Note: the PDK is modified. The flow below ran on ASAP7 with modified .lib files, in which the cells' delays, pin capacitances and power were randomly rescaled. The results are therefore not those of the original ASAP7. The other PDK files (.lef, .gds, wire RC) are unchanged.

**config.mk**
```make
export PLATFORM = asap7
export DESIGN_NAME = serie_paralelo_verde
export DESIGN_NICKNAME = d
export VERILOG_FILES = /design/src/rtl/serie_paralelo_verde_pkg.sv /design/src/rtl/serie_paralelo_verde_serial_shift_reg.sv /design/src/rtl/serie_paralelo_verde.sv
export SDC_FILE = /design/constraint.sdc
export NUM_CORES = 1
export LEC_CHECK = 0
export BUFFER_PORTS_ARGS = -buffer_cell BUFx2_ASAP7_75t_R
export CORE_MARGIN = 1.2
export CORE_UTILIZATION = 31
export CORNER = TC
export CTS_CLUSTER_SIZE = 8
export DETAILED_ROUTE_END_ITERATION = 7
export HOLD_SLACK_MARGIN = 8.0
export PLACE_DENSITY_LB_ADDON = 0.1
export SYNTH_ARGS = -nofsm -noshare
export SYNTH_HDL_FRONTEND = slang
export SYNTH_SLANG_ARGS = --single-unit
export TC_NLDM_LIB_FILES = /design/modified/asap7sc7p5t_AO_RVT_TT_nldm_211120.lib /design/modified/asap7sc7p5t_INVBUF_RVT_TT_nldm_220122.lib /design/modified/asap7sc7p5t_OA_RVT_TT_nldm_211120.lib /design/modified/asap7sc7p5t_SIMPLE_RVT_TT_nldm_211120.lib /design/modified/asap7sc7p5t_SEQ_RVT_TT_nldm_220123.lib
```
**constraint.sdc**
```tcl
# times in ps, capacitances in fF
create_clock -name clk32_f -period 480 [get_ports clk32_f]
set_input_delay 72 -clock clk32_f [delete_from_list [all_inputs] [get_ports clk32_f]]
set_output_delay 72 -clock clk32_f [all_outputs]
set_load 0.5 [all_outputs]
```
**src/rtl/serie_paralelo_verde_pkg.sv**
```systemverilog
// Shared constants for the green-lane serial link: symbol width, comma value
// and receiver state encodings, common to both ends of the link.
package serie_paralelo_verde_pkg;

  localparam int unsigned VERDE_WIDTH = 8;
  localparam logic [7:0]  VERDE_COMMA = 8'hBC;

  typedef enum logic [1:0] {
    ST_HUNT   = 2'd0,
    ST_SYNC   = 2'd1,
    ST_ACTIVE = 2'd2
  } verde_state_e;

endpackage

```
**src/rtl/serie_paralelo_verde_serial_shift_reg.sv**
```systemverilog
// MSB-first shift-in register; nb_o is the symbol completed at the current edge,
// i.e. the stored history with the incoming bit appended.
module serial_shift_reg #(
  parameter int unsigned WIDTH = 8
) (
  input  logic             clk_i,
  input  logic             srst_i,
  input  logic             bit_i,
  output logic [WIDTH-1:0] nb_o
);

  // The oldest bit falls off when nb is formed, so only WIDTH-1 bits of history are kept.
  logic [WIDTH-2:0] sr_q;

  assign nb_o = {sr_q, bit_i};

  always_ff @(posedge clk_i) begin
    if (srst_i) begin
      sr_q <= '0;
    end else begin
      sr_q <= nb_o[WIDTH-2:0];
    end
  end

endmodule

```
**src/rtl/serie_paralelo_verde.sv**
```systemverilog
// Green-lane serial-to-parallel receiver: hunts for comma alignment, locks after
// COMMA_COUNT aligned commas, then strobes out every non-comma symbol.
module serie_paralelo_verde
  import serie_paralelo_verde_pkg::*;
#(
  parameter int unsigned     WIDTH       = VERDE_WIDTH,
  parameter logic [WIDTH-1:0] COMMA      = WIDTH'(VERDE_COMMA),
  parameter int unsigned     COMMA_COUNT = 4
) (
  input  logic             clk32_f,
  input  logic             reset,
  input  logic             data_in,
  output logic [WIDTH-1:0] data_out,
  output logic             valid_out,
  output logic             active
);

  localparam int unsigned CW = (WIDTH > 2) ? $clog2(WIDTH) : 1;

  verde_state_e     state_q;
  logic [CW-1:0]    bit_cnt_q;
  logic [CW-1:0]    bit_cnt_d;
  logic [3:0]       bc_cnt_q;
  logic [WIDTH-1:0] data_q;
  logic             valid_q;
  logic             active_q;
  logic [WIDTH-1:0] nb;
  logic             boundary;
  logic             is_comma;

  serial_shift_reg #(.WIDTH(WIDTH)) u_shift (
    .clk_i  (clk32_f),
    .srst_i (reset),
    .bit_i  (data_in),
    .nb_o   (nb)
  );

  assign boundary  = (bit_cnt_q == CW'(WIDTH - 1));
  assign is_comma  = (nb == COMMA);
  assign bit_cnt_d = boundary ? '0 : CW'(bit_cnt_q + 1'b1);

  always_ff @(posedge clk32_f) begin
    if (reset) begin
      state_q   <= ST_HUNT;
      bit_cnt_q <= '0;
      bc_cnt_q  <= '0;
      data_q    <= '0;
      valid_q   <= 1'b0;
      active_q  <= 1'b0;
    end else begin
      valid_q   <= 1'b0;
      bit_cnt_q <= bit_cnt_d;
      unique case (state_q)
        ST_HUNT: begin
          // Any bit position may start a symbol; a match restarts the bit counter.
          if (is_comma) begin
            bit_cnt_q <= '0;
            bc_cnt_q  <= 4'd1;
            if (COMMA_COUNT == 1) begin
              state_q  <= ST_ACTIVE;
              active_q <= 1'b1;
            end else begin
              state_q <= ST_SYNC;
            end
          end
        end
        ST_SYNC: begin
          if (boundary) begin
            if (is_comma) begin
              bc_cnt_q <= bc_cnt_q + 4'd1;
              if ((bc_cnt_q + 4'd1) == 4'(COMMA_COUNT)) begin
                state_q  <= ST_ACTIVE;
                active_q <= 1'b1;
              end
            end else begin
              bc_cnt_q <= '0;
              state_q  <= ST_HUNT;
            end
          end
        end
        ST_ACTIVE: begin
          // Alignment is frozen here; commas are idle fill and never reach data_out.
          if (boundary && !is_comma) begin
            data_q  <= nb;
            valid_q <= 1'b1;
          end
        end
        default: state_q <= ST_HUNT;
      endcase
    end
  end

  assign data_out  = data_q;
  assign valid_out = valid_q;
  assign active    = active_q;

endmodule

```
**asap7_excerpts/config.mk**
```make
# Some lines of asap7/config.mk
# The design's config.mk overrides what is set with ?=.
export DONT_USE_CELLS          = *x1p*_ASAP7* *xp*_ASAP7*
export DONT_USE_CELLS          += SDF* ICG*
export PLACE_DENSITY ?= 0.60
export MIN_ROUTING_LAYER       ?= M2
export MIN_CLK_ROUTING_LAYER   ?= M4
export MAX_ROUTING_LAYER       ?= M7
```
**asap7_excerpts/tech.lef**
```lef
# Some lines of asap7/lef/asap7_tech_1x_201209.lef
LAYER M2
  TYPE ROUTING ;
  DIRECTION HORIZONTAL ;
  WIDTH 0.018 ;
  PITCH 0.045 0.036 ;
END M2
LAYER M3
  TYPE ROUTING ;
  DIRECTION VERTICAL ;
  PITCH 0.036 ;
  WIDTH 0.018 ;
END M3
LAYER M4
  TYPE ROUTING ;
  DIRECTION HORIZONTAL ;
  PITCH 0.048 ;
  WIDTH 0.024 ;
END M4
LAYER M5
  TYPE ROUTING ;
  DIRECTION VERTICAL ;
  PITCH 0.048 ;
  WIDTH 0.024 ;
END M5
LAYER M6
  TYPE ROUTING ;
  DIRECTION HORIZONTAL ;
  PITCH 0.064 ;
  WIDTH 0.032 ;
END M6
LAYER M7
  TYPE ROUTING ;
  DIRECTION VERTICAL ;
  PITCH 0.064 ;
  WIDTH 0.032 ;
  TYPE ROUTING ;
  DIRECTION VERTICAL ;
END M7
# Some lines of asap7/lef/asap7sc7p5t_28_R_1x_220121a.lef
SITE asap7sc7p5t
  CLASS CORE ;
  SIZE 0.054 BY 0.270 ;
END asap7sc7p5t
```
**asap7_excerpts/setRC.tcl**
```tcl
# Some lines of asap7/setRC.tcl
# Resistance in kohm and capacitance in fF, per um of wire. Final timing uses extracted values instead.
set_layer_rc -layer M2 -resistance 4.62311E-02 -capacitance 1.84542E-01
set_layer_rc -layer M3 -resistance 3.63251E-02 -capacitance 1.53955E-01
set_layer_rc -layer M4 -resistance 2.03083E-02 -capacitance 1.89434E-01
set_layer_rc -layer M5 -resistance 1.93005E-02 -capacitance 1.71593E-01
set_layer_rc -layer M6 -resistance 1.18619E-02 -capacitance 1.76146E-01
set_layer_rc -layer M7 -resistance 1.25311E-02 -capacitance 1.47030E-01
set_wire_rc -signal -resistance 3.23151E-02 -capacitance 1.73323E-01
set_wire_rc -clock -resistance 5.13971E-02 -capacitance 1.44549E-01
```
**asap7_excerpts/modified/cells.lib**
```liberty
/* Modified .lib (not the original ASAP7 values) */
/* An excerpt, not the whole library; the values are the modified ones that the flow read. It holds,
   for a selection of cell families, the type with the most instances after synthesis (run 1). Some
   cells of the worst setup path after layout (run 1) are included. Some of that path's arcs have
   their delay table, with only the index points near the path's slews and loads. The other tables
   are samples, cut to their first index points. Units and nominal conditions, the same in each
   file, are given once. Other cells, attributes and tables are omitted. */
/* /design/modified/asap7sc7p5t_AO_RVT_TT_nldm_211120.lib (modified) */
library (asap7sc7p5t_AO_RVT_TT_nldm_211120) {
  delay_model : table_lookup;
  capacitive_load_unit (1,ff);
  leakage_power_unit : "1pW";
  time_unit : "1ps";
  voltage_unit : "1V";
  nom_voltage : 0.7;
  lu_table_template (delay_template_7x7_x1) {
    variable_1 : input_net_transition;
    variable_2 : total_output_net_capacitance;
  }
  cell (AO21x1_ASAP7_75t_R) {
    area : 0.08748;
    leakage_power () {
      value : 120.12;
    }
    pin (Y) {
      direction : output;
      function : "(A1 * A2) + (B)";
    }
    pin (A1) {
      direction : input;
      capacitance : 0.43926;
      rise_capacitance : 0.43926;
      fall_capacitance : 0.432508;
    }
    pin (A2) {
      direction : input;
      capacitance : 0.450316;
      rise_capacitance : 0.450316;
      fall_capacitance : 0.449992;
    }
    pin (B) {
      direction : input;
      capacitance : 0.450882;
      rise_capacitance : 0.445963;
      fall_capacitance : 0.450882;
    }
  }
  cell (AOI21x1_ASAP7_75t_R) {
    area : 0.11664;
    pin (Y) {
      direction : output;
      function : "(!A1 * !B) + (!A2 * !B)";
      timing () {
        related_pin : "A2";
        timing_sense : negative_unate;
        timing_type : combinational;
        cell_rise (delay_template_7x7_x1) {
          index_1 ("20, 40");
          index_2 ("0.36, 0.72, 1.44");
          values ( \
            "18.2049, 20.6098, 25.0678", \
            "22.8845, 25.8075, 31.1799" \
          );
        }
      }
    }
    pin (A1) {
      direction : input;
      capacitance : 0.878891;
      rise_capacitance : 0.868076;
      fall_capacitance : 0.878891;
    }
    pin (A2) {
      direction : input;
      capacitance : 0.760998;
      rise_capacitance : 0.760998;
      fall_capacitance : 0.760347;
    }
    pin (B) {
      direction : input;
      capacitance : 0.896152;
      rise_capacitance : 0.896152;
      fall_capacitance : 0.894596;
    }
  }
}
/* /design/modified/asap7sc7p5t_INVBUF_RVT_TT_nldm_220122.lib (modified) */
library (asap7sc7p5t_INVBUF_RVT_TT_nldm_211120) {
  lu_table_template (delay_template_7x7_x1) {
    variable_1 : input_net_transition;
    variable_2 : total_output_net_capacitance;
  }
  power_lut_template (power_template_7x7_x1) {
    variable_1 : input_transition_time;
    variable_2 : total_output_net_capacitance;
  }
  cell (BUFx2_ASAP7_75t_R) {
    area : 0.0729;
    leakage_power () {
      value : 156.89;
    }
    pin (Y) {
      direction : output;
      function : "A";
      timing () {
        related_pin : "A";
        timing_sense : positive_unate;
        timing_type : combinational;
        cell_rise (delay_template_7x7_x1) {
          index_1 ("5, 10, 20");
          index_2 ("1.44, 2.88");
          values ( \
            "13.8827, 16.6007", \
            "15.3399, 18.0009", \
            "17.9882, 20.6672" \
          );
        }
      }
      internal_power () {
        related_pin : "A";
        rise_power (power_template_7x7_x1) {
          index_1 ("5, 10, 20");
          index_2 ("1.44, 2.88, 5.76");
          values ( \
            "0.206814, 0.216704, 0.225635", \
            "0.202476, 0.211545, 0.221659", \
            "0.193448, 0.199237, 0.205731" \
          );
        }
      }
    }
    pin (A) {
      direction : input;
      capacitance : 0.448794;
      rise_capacitance : 0.448794;
      fall_capacitance : 0.448753;
    }
  }
  cell (INVx1_ASAP7_75t_R) {
    area : 0.04374;
    leakage_power () {
      value : 50.1356;
    }
    pin (Y) {
      direction : output;
      function : "!A";
      timing () {
        related_pin : "A";
        timing_sense : negative_unate;
        timing_type : combinational;
        cell_rise (delay_template_7x7_x1) {
          index_1 ("5, 10");
          index_2 ("0.72, 1.44");
          values ( \
            "6.76901, 9.64443", \
            "8.52537, 11.3836" \
          );
        }
      }
    }
    pin (A) {
      direction : input;
      capacitance : 0.644725;
      rise_capacitance : 0.644725;
      fall_capacitance : 0.644433;
    }
  }
}
/* /design/modified/asap7sc7p5t_OA_RVT_TT_nldm_211120.lib (modified) */
library (asap7sc7p5t_OA_RVT_TT_nldm_211120) {
  lu_table_template (delay_template_7x7_x1) {
    variable_1 : input_net_transition;
    variable_2 : total_output_net_capacitance;
  }
  power_lut_template (power_template_7x7_x1) {
    variable_1 : input_transition_time;
    variable_2 : total_output_net_capacitance;
  }
  cell (OA211x2_ASAP7_75t_R) {
    area : 0.11664;
    leakage_power () {
      value : 171.122;
    }
    pin (Y) {
      direction : output;
      function : "(A1 * B * C) + (A2 * B * C)";
      timing () {
        related_pin : "A1";
        timing_sense : positive_unate;
        timing_type : combinational;
        cell_rise (delay_template_7x7_x1) {
          index_1 ("5, 10");
          index_2 ("1.44, 2.88, 5.76");
          values ( \
            "21.3603, 24.7597, 30.4354", \
            "22.5044, 25.9081, 31.577" \
          );
        }
      }
      internal_power () {
        related_pin : "C";
        when : "(!A1 * A2 * B)";
        rise_power (power_template_7x7_x1) {
          index_1 ("5, 10, 20");
          index_2 ("1.44, 2.88");
          values ( \
            "0.200696, 0.207288", \
            "0.198594, 0.205335", \
            "0.197097, 0.203321" \
          );
        }
      }
    }
    pin (A1) {
      direction : input;
      capacitance : 0.409997;
      rise_capacitance : 0.405823;
      fall_capacitance : 0.409997;
    }
    pin (A2) {
      direction : input;
      capacitance : 0.434203;
      rise_capacitance : 0.433987;
      fall_capacitance : 0.434203;
    }
    pin (B) {
      direction : input;
      capacitance : 0.330802;
      rise_capacitance : 0.330802;
      fall_capacitance : 0.325541;
    }
    pin (C) {
      direction : input;
      capacitance : 0.339741;
      rise_capacitance : 0.339741;
      fall_capacitance : 0.332519;
    }
  }
}
/* /design/modified/asap7sc7p5t_SIMPLE_RVT_TT_nldm_211120.lib (modified) */
library (asap7sc7p5t_SIMPLE_RVT_TT_nldm_211120) {
  lu_table_template (delay_template_7x7_x1) {
    variable_1 : input_net_transition;
    variable_2 : total_output_net_capacitance;
  }
  cell (AND2x2_ASAP7_75t_R) {
    area : 0.08748;
    leakage_power () {
      value : 235.164;
    }
    pin (Y) {
      direction : output;
      function : "(A * B)";
      timing () {
        related_pin : "A";
        timing_sense : positive_unate;
        timing_type : combinational;
        cell_rise (delay_template_7x7_x1) {
          index_1 ("5, 10");
          index_2 ("1.44, 2.88, 5.76");
          values ( \
            "20.9951, 24.8666, 31.5929", \
            "22.3038, 26.1636, 32.9159" \
          );
        }
      }
    }
    pin (A) {
      direction : input;
      capacitance : 0.372161;
      rise_capacitance : 0.372161;
      fall_capacitance : 0.361979;
    }
    pin (B) {
      direction : input;
      capacitance : 0.405268;
      rise_capacitance : 0.405039;
      fall_capacitance : 0.405268;
    }
  }
  cell (NAND2x1_ASAP7_75t_R) {
    area : 0.08748;
    leakage_power () {
      value : 114.957;
    }
    pin (Y) {
      direction : output;
      function : "(!A) + (!B)";
      timing () {
        related_pin : "A";
        timing_sense : negative_unate;
        timing_type : combinational;
        cell_rise (delay_template_7x7_x1) {
          index_1 ("5, 10");
          index_2 ("0.72, 1.44, 2.88");
          values ( \
            "12.4525, 16.0096, 22.9474", \
            "14.511, 18.1848, 25.0994" \
          );
        }
      }
    }
    pin (A) {
      direction : input;
      capacitance : 1.15851;
      rise_capacitance : 1.15851;
      fall_capacitance : 1.11615;
    }
    pin (B) {
      direction : input;
      capacitance : 1.15869;
      rise_capacitance : 1.15695;
      fall_capacitance : 1.15869;
    }
  }
  cell (NOR2x1_ASAP7_75t_R) {
    area : 0.08748;
    leakage_power () {
      value : 88.6278;
    }
    pin (Y) {
      direction : output;
      function : "(!A * !B)";
      timing () {
        related_pin : "A";
        timing_sense : negative_unate;
        timing_type : combinational;
        cell_rise (delay_template_7x7_x1) {
          index_1 ("5, 10, 20");
          index_2 ("0.72, 1.44");
          values ( \
            "14.3391, 18.6737", \
            "16.6621, 21.031", \
            "20.3504, 25.2119" \
          );
        }
      }
    }
    pin (A) {
      direction : input;
      capacitance : 1.13154;
      rise_capacitance : 1.08903;
      fall_capacitance : 1.13154;
    }
    pin (B) {
      direction : input;
      capacitance : 1.14941;
      rise_capacitance : 1.14941;
      fall_capacitance : 1.14662;
    }
  }
  cell (OR3x1_ASAP7_75t_R) {
    area : 0.08748;
    leakage_power () {
      value : 87.92;
    }
    pin (Y) {
      direction : output;
      function : "(A) + (B) + (C)";
      timing () {
        related_pin : "B";
        timing_sense : positive_unate;
        timing_type : combinational;
        cell_fall (delay_template_7x7_x1) {
          index_1 ("40, 80");
          index_2 ("1.44, 2.88");
          values ( \
            "54.7081, 63.0844", \
            "64.4101, 73.0808" \
          );
        }
      }
    }
    pin (A) {
      direction : input;
      capacitance : 0.68615;
      rise_capacitance : 0.68615;
      fall_capacitance : 0.683718;
    }
    pin (B) {
      direction : input;
      capacitance : 0.641552;
      rise_capacitance : 0.628422;
      fall_capacitance : 0.641552;
    }
    pin (C) {
      direction : input;
      capacitance : 0.641884;
      rise_capacitance : 0.627529;
      fall_capacitance : 0.641884;
    }
  }
  cell (OR4x1_ASAP7_75t_R) {
    area : 0.10206;
    pin (Y) {
      direction : output;
      function : "(A) + (B) + (C) + (D)";
      timing () {
        related_pin : "D";
        timing_sense : positive_unate;
        timing_type : combinational;
        cell_fall (delay_template_7x7_x1) {
          index_1 ("20, 40, 80");
          index_2 ("1.44, 2.88, 5.76");
          values ( \
            "61.0793, 70.3154, 85.7788", \
            "65.8398, 75.0291, 90.4877", \
            "72.8735, 82.4272, 98.1385" \
          );
        }
      }
    }
    pin (A) {
      direction : input;
      capacitance : 0.691563;
      rise_capacitance : 0.691563;
      fall_capacitance : 0.687298;
    }
    pin (B) {
      direction : input;
      capacitance : 0.640152;
      rise_capacitance : 0.627646;
      fall_capacitance : 0.640152;
    }
    pin (C) {
      direction : input;
      capacitance : 0.635421;
      rise_capacitance : 0.622954;
      fall_capacitance : 0.635421;
    }
    pin (D) {
      direction : input;
      capacitance : 0.657989;
      rise_capacitance : 0.643559;
      fall_capacitance : 0.657989;
    }
  }
  cell (XOR2x2_ASAP7_75t_R) {
    area : 0.16038;
    leakage_power () {
      value : 380.479;
    }
    pin (Y) {
      direction : output;
      function : "(A * !B) + (!A * B)";
      timing () {
        related_pin : "A";
        timing_sense : positive_unate;
        timing_type : combinational;
        when : "!B";
        cell_rise (delay_template_7x7_x1) {
          index_1 ("5, 10");
          index_2 ("1.44, 2.88, 5.76");
          values ( \
            "18.1419, 21.2187, 26.4918", \
            "19.0919, 22.1666, 27.4396" \
          );
        }
      }
    }
    pin (A) {
      direction : input;
      capacitance : 0.856378;
      rise_capacitance : 0.780407;
      fall_capacitance : 0.856378;
    }
    pin (B) {
      direction : input;
      capacitance : 0.903989;
      rise_capacitance : 0.903989;
      fall_capacitance : 0.896833;
    }
  }
}
/* /design/modified/asap7sc7p5t_SEQ_RVT_TT_nldm_220123.lib (modified) */
library (asap7sc7p5t_SEQ_RVT_TT_nldm_220123) {
  lu_table_template (delay_template_7x7) {
    variable_1 : input_net_transition;
    variable_2 : total_output_net_capacitance;
  }
  power_lut_template (passive_power_template_7x1) {
    variable_1 : input_transition_time;
  }
  cell (DFFHQNx1_ASAP7_75t_R) {
    area : 0.2916;
    leakage_power () {
      value : 264.198;
    }
    pin (QN) {
      direction : output;
      function : "IQN";
      timing () {
        related_pin : "CLK";
        timing_sense : non_unate;
        timing_type : rising_edge;
        cell_fall (delay_template_7x7) {
          index_1 ("20, 40, 80");
          index_2 ("1.44, 2.88, 5.76");
          values ( \
            "71.2184, 81.8615, 97.7716", \
            "78.4242, 89.0651, 104.978", \
            "88.3269, 98.9737, 114.896" \
          );
        }
      }
    }
    pin (CLK) {
      direction : input;
      capacitance : 0.536452;
      rise_capacitance : 0.536148;
      fall_capacitance : 0.536452;
      internal_power () {
        when : "(!D * !QN)";
        fall_power (passive_power_template_7x1) {
          index_1 ("5, 10, 20");
          values ( \
            "0.814849, 0.809975, 0.801599" \
          );
        }
      }
    }
    pin (D) {
      direction : input;
      capacitance : 0.631469;
      rise_capacitance : 0.631469;
      fall_capacitance : 0.627948;
    }
    ff (IQN,IQNN) {
      clocked_on : "CLK";
      next_state : "!D";
    }
  }
}
```
# results with the modified .lib
The excerpt's cells in the synthesized netlist (run 1)
{"cell": "DFFHQNx1", "count": 26, "area_um2": 7.582}
{"cell": "BUFx2", "count": 19, "area_um2": 1.385}
{"cell": "INVx1", "count": 17, "area_um2": 0.744}
{"cell": "NOR2x1", "count": 11, "area_um2": 0.962}
{"cell": "OA211x2", "count": 10, "area_um2": 1.166}
{"cell": "NAND2x1", "count": 10, "area_um2": 0.875}
{"cell": "OR3x1", "count": 7, "area_um2": 0.612}
{"cell": "OR4x1", "count": 5, "area_um2": 0.510}
{"cell": "AND2x2", "count": 5, "area_um2": 0.437}
{"cell": "AO21x1", "count": 5, "area_um2": 0.437}
{"cell": "AOI21x1", "count": 4, "area_um2": 0.467}
{"cell": "XOR2x2", "count": 1, "area_um2": 0.160}
{"cell": "other types (7)", "count": 14, "area_um2": 1.633}
{"cell": "all cells", "count": 134, "area_um2": 16.971}

Slew, load and delay along the final worst setup path (run 1)
Extracted parasitics: loads include the wires, and delays are computed at the effective capacitance, not at the whole load.
{"block": "layout_launch", "path_kind": "register to register", "launch_clock_arrival_ps": 42.3}
{"cell": "DFFHQNx1", "pins": "CLK to QN", "edges": "rise to fall", "input_wire_delay_ps": 0.0, "in_slew_ps": 41.6, "fanout": 3, "load_cap_fF": 3.59, "arc_delay_ps": 93.2, "t_out_ps": 135.5}
{"cell": "OR4x1", "pins": "D to Y", "edges": "fall to fall", "input_wire_delay_ps": 0.4, "in_slew_ps": 52.0, "fanout": 5, "load_cap_fF": 3.94, "arc_delay_ps": 82.8, "t_out_ps": 218.7}
{"cell": "OR4x1", "pins": "D to Y", "edges": "fall to fall", "input_wire_delay_ps": 0.3, "in_slew_ps": 52.4, "fanout": 4, "load_cap_fF": 3.70, "arc_delay_ps": 81.5, "t_out_ps": 300.5}
{"cell": "OR3x1", "pins": "B to Y", "edges": "fall to fall", "input_wire_delay_ps": 0.3, "in_slew_ps": 50.9, "fanout": 2, "load_cap_fF": 1.68, "arc_delay_ps": 58.7, "t_out_ps": 359.6}
{"cell": "AOI21x1", "pins": "A2 to Y", "edges": "fall to rise", "input_wire_delay_ps": 0.1, "in_slew_ps": 27.2, "fanout": 1, "load_cap_fF": 0.66, "arc_delay_ps": 22.1, "t_out_ps": 381.7}
{"block": "layout_path_end", "t_arrival_ps": 381.8, "required_time_ps": 503.1, "setup_slack_ps": 121.4}

# results with the modified .lib
==> results.json, run 1 <==
{
  "outcome": "complete, no violations",
  "rsz0062_at_grt": "no",
  "grt_max_degree": 18,
  "cts.sinks": 26,
  "avgSynthCellArea_um2": 0.127,
  "rrSetupSlack_ps": 121,
  "period_needed_ps": 359,
  "n_fill_cell": 246,
  "cts.path.max_buffers": 2,
  "synthesis.nets": 137,
  "cp_max_fo": 5,
  "cts_tree": "done",
  "avgViaCountPerCell": 5.37,
  "hold-path-cell-count": 2,
  "synthDistinctLibCells": 19,
  "startpoint_type": "register",
  "die_height_um": 9.80,
  "cts_max_level": 1,
  "power.leakage_nw": 18.5,
  "netlist_area_um2": 17.0,
  "finalSetupViolCount": 0,
  "grt_pass1_vias": 902,
  "synth_common_cells": "DFFHQNx1, BUFx2, INVx1",
  "drive_gt1_share_pct": 29.0,
  "ant_nets": 0,
  "io_buffers": 12,
  "fin_crit_sh_pct": 74.7,
  "vias": 982,
  "netlist_top_cells_area": "DFFHQNx1, BUFx2, OA211x2",
  "cp.arrival_ps": 382,
  "grt_pass1_wl_um": 422,
  "postSynthCellCount": 134,
  "peakVddDrop_uv": 1960,
  "timing.final.hold_violations": 0,
  "core_area_um2": 51.6,
  "io_pins": 13,
  "die_area_um2": 96.0,
  "post-dp-hpwl_um": 182,
  "multi_input_area_um2": 7.20,
  "postCtsHoldBufs": 0,
  "clock_skew_ps": 5.04,
  "cts_made_buffers": 3,
  "cts_root_buf": "BUFx2",
  "drc_errors": 0,
  "rr_endpoint": "active",
  "drt_pass1_iterations": 2,
  "cp-startpoint": "u_shift.sr_q[2]",
  "crit_required_ps": 503,
  "fin_setup_tns_ps": 0,
  "hold_path_end": "u_shift.sr_q[0]",
  "clk_pin_slew_ps": 42,
  "area.growth.synth_to_final_pct": 9.79,
  "fin_area_um2": 18.6,
  "initial_core_util_pct": 32.9,
  "rows": 26,
  "die_x_um": 9.80,
  "maxSlewViolCount": 0,
  "hold_ws_ps": 37.2,
  "postCtsSetupRepairBufs": 0,
  "fmax_mhz": 2790,
  "yosys_register_bits": 26,
  "synth_top_area_cell": "DFFHQNx1",
  "path_class": "register to register",
  "reg2regPathDepth": 4,
  "regArea_um2": 7.58,
  "async_flop_share_pct": 0,
  "min_from": "data_in",
  "synth_flop_cell": "DFFHQNx1",
  "antenna_cells_inserted": 0,
  "drt_iter0_markers": 17,
  "track_usage_pct": 3.38,
  "insertion_delay_ps": 43,
  "nets": 135,
  "dpl_cell_area_um2": 18.0,
  "seq_area_frac_synth_pct": 44.7,
  "yosysWarnings": 1,
  "drt_wl_total_um": 247,
  "reg2reg_from": "u_shift.sr_q[2]",
  "cts_resized": 0,
  "hold_path.class": "input pin to register",
  "maxCapViolCount": 0,
  "worst_pin_slew_ps": 91.9,
  "slew_headroom_pct": 71.3,
  "place.gp.congestion": 0.472,
  "wire_per_inst_um": 1.35,
  "grt_remaining_overflow": 0,
  "yosysMostFrequentCell": "DFFHQNx1",
  "p_per_area_nw_per_um2": 8110,
  "synth_top_cell_area_share_pct": 44.7,
  "end_kind": "register"
}
==> per-stage QoR <==
stage	setup slack, ps	instances	utilization, %	power [mW]
global placement	137	179	34.9	0.101
floorplan	148	134	-	0.101
finish	121	183	36.1	0.151
global route	109	183	36.1	0.154
CTS	120	183	36.1	0.152
detailed placement	135	179	34.9	0.101
==> power by group <==
part           leakage, nW  internal, mW  total [mW]  switching [mW]
clock network         1.06        0.0323      0.0539          0.0216
logic                 10.9       0.00208     0.00412         0.00203
registers             6.58        0.0917      0.0931         0.00136
==> cell usage in the layout (no fill, tap or decap), drive strengths merged, types with 4 or more instances in the layout <==
| cell type | instances |
|---|---|
| DFFHQN | 26 |
| INV | 18 |
| BUF | 16 |
| NOR2 | 11 |
| NAND2 | 10 |
| OA211 | 10 |
| OR3 | 7 |
| AND2 | 5 |
| OR4 | 5 |
| AO21 | 5 |
| AOI21 | 4 |
| OA21 | 4 |
==> kinds of logic after synthesis <==
kind of cell | share of synthesized area [%]
and+or+nand+nor | 23.5
buffers and inverters | 12.9
AOI/OAI and AO/OA | 18.0
DFF | 44.7
xor gates and xnor gates | 0.945
==> flip-flops by register name, indices dropped and copies added (netlist names) <==
signal / count
active: 1
valid_out: 1
bc_cnt_q: 4
data_out: 8
state_q: 2
bit_cnt_q: 3
u_shift.sr_q: 7
==> routing by layer <==
metal,part of all wire [%],wire (um),global-route usage [%],vias to the layer above
M7,0,0,0,-
M6,0,0,0,0
M5,2.4,6,1.21,0
M4,6.1,15,1.33,11
M3,43,106,5.56,36
M2,48,118,8.45,517
M1,-,-,-,418
==> worst max-delay path, stage by stage (launching register included) <==
cell	delay (ps)
DFFHQNx1	93
OR4x1	83
OR4x1	82
OR3x1	59
AOI21x1	22
==> layout make-up <==
class / count / share of cell area (%)
Clock buffer: 4 / 3.52
Inverter: 18 / 4.30
Multi-Input combinational cell: 71 / 38.7
Sequential cell: 26 / 40.7
Tap cell: 52 / 8.14
Timing Repair Buffer: 12 / 4.69
==> how the worst max path moves through the flow <==
stage / slack, ps / end / cells past startpoint
floorplan: 148 / active / 5
global placement: 137 / active / 4
detailed placement: 135 / active / 5
CTS: 120 / active / 5
global route: 109 / active / 5
finish: 121 / active / 4
Note: power is estimated with default switching activity, not from simulation.
==> run 2: changes to the inputs <==
Settings changed: ABC_AREA from default to 1.
Clock period 480 ps to 370 ps, I/O delays scaled along.
# results with the modified .lib
==> run 2 against run 1 <==
Effect of this change: clock power fell by 5.4%; die area rose by 4.8%; total power up 18%; first-iteration DRC count is 94% lower; maximum frequency rose by 25%; sequential power up 29%; worst hold slack got worse by 15 ps; critical endpoint is now data_out[2]; register-to-register slack lost 38 ps.
==> results.json, run 2 <==
{
  "power.leakage_nw": 20.6,
  "worst_pin_slew_ps": 90.9,
  "startpoint_type": "register",
  "rrSetupSlack_ps": 84,
  "die_area_um2": 101,
  "wl_m2_um": 120,
  "insertion_delay_ps": 42,
  "swShare_pct": 18.6,
  "grt_max_degree": 19,
  "nets": 158,
  "stdcell_count": 208,
  "grt_pass1_wl_um": 442,
  "intPower_uw": 146,
  "total_power_uw": 179,
  "power_frac_clock_pct": 28.5,
  "yosysWarnings": 1,
  "finalSetupViolCount": 0,
  "cpLargestDelayFamily": "simple AND/OR/NAND/NOR gates",
  "drt_wl_total_um": 248,
  "track_usage_pct": 3.41,
  "drt_iter0_markers": 1,
  "drive_gt1_share_pct": 28.6,
  "path_class": "register to register",
  "cts_tree": "done",
  "worst_path_max_delay_cell": "DFFHQNx1",
  "maxCapViolCount": 0,
  "slew_headroom_pct": 71.6,
  "vias": 1015,
  "area.growth.synth_to_final_pct": 13.5,
  "combPwrFrac_pct": 4.3,
  "clk_pin_slew_ps": 40,
  "postCtsSetupRepairBufs": 0,
  "timing.final.hold_violations": 0,
  "synth_top_cell_area_share_pct": 42.0,
  "cts_made_buffers": 3,
  "crit_required_ps": 394,
  "fin_util_pct": 37.2,
  "cts_resized": 0,
  "outcome": "complete, no violations",
  "m3WireLength_um": 106,
  "ant_nets": 0,
  "cts_root_buf": "BUFx2",
  "synth_flop_cell": "DFFHQNx1",
  "p_switching_uw": 33.2,
  "period_needed_ps": 286,
  "wire_per_inst_um": 1.19,
  "cp.arrival_ps": 310,
  "netlist_top_cells_area": "DFFHQNx1, OAI21x1, AND2x2",
  "clock_skew_ps": 4.15,
  "grt_pass1_vias": 983,
  "cts.sinks": 26,
  "avgSynthCellArea_um2": 0.127,
  "seq_area_frac_synth_pct": 42.0,
  "end_kind": "register",
  "cts.path.max_buffers": 2,
  "io_pins": 13,
  "drc_errors": 0,
  "hold_ws_ps": 21.8,
  "yosys_register_bits": 26,
  "place_inst": 204,
  "synth_top_area_cell": "DFFHQNx1",
  "drt_pass1_iterations": 2,
  "synth_common_cells": "DFFHQNx1, INVx1, OAI21x1",
  "synthDistinctLibCells": 20,
  "synthesis.nets": 145,
  "path_buf_inv": 2,
  "wl_m4_um": 13,
  "fmax_mhz": 3490,
  "avgViaCountPerCell": 4.88,
  "fin_setup_tns_ps": 0,
  "cpPeakStageDelay_ps": 90,
  "fin_crit_sh_pct": 77.4,
  "die_height_um": 10.0,
  "initial_core_util_pct": 32.8,
  "maxSlewViolCount": 0,
  "peakVddDrop_uv": 1430,
  "die_x_um": 10.0,
  "netlist_area_um2": 18.1,
  "rows": 27,
  "io_buffers": 12,
  "async_flop_share_pct": 0,
  "p_seq_share_pct": 67.2,
  "hold_path.class": "input pin to register",
  "final_cell_mix": "INVx1, DFFHQNx1, OAI21x1",
  "postCtsHoldBufs": 0,
  "post-dp-hpwl_um": 196,
  "postSynthCellCount": 142,
  "cp_max_fo": 16,
  "cp_cell_sequence": "INVx2, NAND2x2, NOR2x2, OAI21x1, INVx2, NAND2x2, OAI21x1, AOI21x1",
  "dr.max_layer_used": "M5",
  "place.gp.congestion": 0.490,
  "largest_reg_flops": 8,
  "core_area_um2": 55.1,
  "rsz0062_at_grt": "no",
  "cts_max_level": 1,
  "p_per_area_nw_per_um2": 8720,
  "antenna_cells_inserted": 0,
  "grt_remaining_overflow": 0
}
## run 2: cell count changes in the layout (fill, tap and decap cells not counted), moves of 4 or more
| cell | previous run | this run |
|---|---|---|
| OAI21x1 | 2 | 24 |
| AND2x2 | 5 | 14 |
| INVx1 | 17 | 26 |
| OA211x2 | 10 | 1 |
| OR3x1 | 7 | 0 |
| AOI21x1 | 4 | 10 |
| OR4x1 | 5 | 0 |
| AND3x1 | 2 | 6 |
| AO21x1 | 5 | 1 |
| NAND2x1 | 10 | 6 |
## run 2: cells by family after synthesis
group / Yosys count / share of synthesized area (%)
buffers and inverters: 35 / 10.4
flip-flops: 26 / 42.0
XOR/XNOR: 1 / 0.888
AO/OA/AOI/OAI: 38 / 24.2
AND/OR/NAND/NOR: 42 / 22.5
## run 2: final cells by class
class                   instances  area, um^2
multi-input cells              81        8.60
fillers                       278        34.6
well taps                      54        1.57
inverters                      31        1.44
clock buffers                   4       0.423
repair buffers                 12       0.875
flip-flops and latches         26        7.58
## run 2: power groups by stage
stage,Sequential [mW],Combinational [mW],Clock [mW]
after floorplan,0.125,0.00742,0
after global placement,0.126,0.00778,0
after detailed placement,0.126,0.00783,0
after CTS,0.120,0.00785,0.0525
after global routing,0.120,0.00826,0.0541
final,0.120,0.00771,0.0510
## run 2: stage by stage
step | cell area [um^2] | setup WS, ps
2_1_floorplan | 18.1 | 113
3_3_place_gp | 20.1 | 94.5
3_5_place_dp | 20.1 | 93.5
4_1_cts | 20.5 | 81.3
5_1_grt | 20.5 | 71.0
6_report | 20.5 | 83.6
## run 2: metal layers
| metal | up-vias | track usage [%] |
|---|---|---|
| M4 | 10 | 1.14 |
| M7 | - | 0 |
| M1 | 462 | - |
| M6 | 0 | 0 |
| M2 | 523 | 7.97 |
| M5 | 0 | 1.43 |
| M3 | 20 | 6.15 |
## run 2: path summary, 6_finish.rpt
| path | to | from | cells past startpoint |
|---|---|---|---|
| setup / recovery | data_out[2] | bit_cnt_q[0] | 8 |
| hold / removal | u_shift.sr_q[0] | data_in | 2 |
| setup reg to reg | data_out[2] | bit_cnt_q[0] | 8 |
| hold reg to reg | data_out[4] | data_out[4] | 1 |
==> run 3: changes to the inputs <==
Settings changed: ABC_AREA 1 to 0.
Clock period 370 ps to 280 ps, I/O delays scaled along.
# results with the modified .lib
==> run 3 against run 2 <==
Effect of this change: the run now ends with setup timing unresolved; register-to-register slack worse by 100 ps; combinational power is 69% higher; die area fell by 4.6%; global-route usage rose by 0.17 points; clock power shrank 6.3%; largest power group unchanged; cell count up 0.48%; cell area rose by 0.85%; total power grew 23%; non-clock buffer count increased by 27; maximum frequency is 4.5% lower.
==> results.json, run 3 (same netlist as run 1, synthesis figures left out) <==
{
  "outcome": "complete, but fails checks",
  "violations": "setup timing",
  "fin_crit_sh_pct": 107,
  "m3WireLength_um": 132,
  "post-dp-hpwl_um": 213,
  "reg2reg_from": "u_shift.sr_q[0]",
  "maxSlewViolCount": 0,
  "cpLargestDelayFamily": "simple AND/OR/NAND/NOR gates",
  "fin_ws_ps": -19.9,
  "peakVddDrop_uv": 2150,
  "hold_path_end": "u_shift.sr_q[6]",
  "fin_util_pct": 40.1,
  "die_height_um": 9.80,
  "antenna_cells_inserted": 0,
  "drt_wl_total_um": 266,
  "core_area_um2": 51.6,
  "power.leakage_nw": 23.7,
  "slew_headroom_pct": 80.6,
  "dp_slack_ps": -25.1,
  "drt_pass1_iterations": 2,
  "cts_max_level": 1,
  "cpPeakStageDelay_ps": 78,
  "cp_common_cell": "OR4x1",
  "layout_commonest_cell": "DFFHQNx1",
  "rsz0062_at_grt": "yes",
  "rows": 26,
  "io_pins": 13,
  "cp_max_fo": 2,
  "hold-path-cell-count": 2,
  "hold_ws_ps": 20.2,
  "ant_nets": 0,
  "startpoint_type": "register",
  "p_per_area_nw_per_um2": 10600,
  "wl_m4_um": 11,
  "period_needed_ps": 300,
  "rr_endpoint": "state_q[1]",
  "grt_pass1_wl_um": 449,
  "clock_skew_ps": 4.34,
  "cts_root_buf": "BUFx2",
  "area.growth.synth_to_final_pct": 21.8,
  "end_kind": "register",
  "drc_errors": 0,
  "wire_per_inst_um": 1.27,
  "die_area_um2": 96.0,
  "track_usage_pct": 3.58,
  "worst_path_max_delay_cell": "DFFHQNx1",
  "fmax_mhz": 3330,
  "min_from": "reset",
  "die_x_um": 9.80,
  "cts.sinks": 26,
  "worst_pin_slew_ps": 62.2,
  "largest_reg_flops": 8,
  "finalSetupViolCount": 5,
  "io_buffers": 12,
  "grt_max_degree": 14,
  "crit_required_ps": 303,
  "cts_tree": "done",
  "nets": 162,
  "cts_made_buffers": 3,
  "insertion_delay_ps": 41,
  "drt_iter0_markers": 16,
  "place.gp.congestion": 0.506,
  "timing.final.hold_violations": 0,
  "grt_pass1_vias": 1065,
  "final_cell_mix": "DFFHQNx1, BUFx3, INVx1",
  "clk_pin_slew_ps": 38,
  "cts.path.max_buffers": 2,
  "drive_gt1_share_pct": 40.8,
  "grt_remaining_overflow": 0,
  "maxCapViolCount": 0,
  "reg2regPathDepth": 6,
  "vias": 1092,
  "avgViaCountPerCell": 5.22,
  "rrSetupSlack_ps": -20,
  "path_buf_inv": 2,
  "path_class": "register to register",
  "initial_core_util_pct": 32.9,
  "hold_path.class": "input pin to register",
  "cp.arrival_ps": 323,
  "cp_cell_sequence": "INVx1, OR4x1, BUFx3, OR4x1, OR3x1, AOI21x1",
  "wl_m2_um": 116
}
run 3: power breakdown:
part	internal, mW	switching [mW]	total (mW)
Sequential	0.157	0.00103	0.158
Clock	0.0135	0.0343	0.0478
Combinational	0.00754	0.00543	0.0130
run 3: layer usage:
| layer | up-vias | part of all wire, % | GRT usage (%) |
|---|---|---|---|
| M1 | 471 | - | - |
| M2 | 587 | 44 | 7.67 |
| M3 | 26 | 50 | 7.35 |
| M4 | 8 | 4.1 | 0.999 |
| M5 | 0 | 2.3 | 1.25 |
| M6 | 0 | 0 | 0 |
| M7 | - | 0 | 0 |
run 3: layout make-up:
class                      instances  area (um^2)
inverter                          18        0.802
multi-input combinational         71         7.20
timing repair buffer              39         3.35
sequential                        26         7.58
tap                               52         1.52
clock buffer                       3        0.219
fill                             269         30.9
run 3: worst max-delay path by stage:
stage | startpoint | to | slack, ps | depth (start not counted)
final | u_shift.sr_q[0] | state_q[1] | -20 | 6
after detailed placement | u_shift.sr_q[0] | bc_cnt_q[1] | -25 | 7
after global routing | u_shift.sr_q[0] | state_q[1] | -28 | 6
after global placement | u_shift.sr_q[0] | bc_cnt_q[1] | -25 | 7
after CTS | u_shift.sr_q[0] | state_q[1] | -20 | 6
after floorplan | u_shift.sr_q[1] | active | -50 | 4
run 3: timing repair:
item                       CTS  global route
hold buffers                 0             0
resized for setup            0             0
setup buffers                2             0
setup endpoints to repair    5             5
pin swaps                    6             1
run 3: through the flow:
step	instance area (um^2)	setup TNS, ps	std cells	power (mW)
floorplan	17.0	-202	134	0.173
global placement	20.3	-112	204	0.178
detailed placement	20.3	-115	204	0.178
CTS	20.7	-81.8	209	0.220
global route	20.7	-126	209	0.224
finish	20.7	-76.2	209	0.219
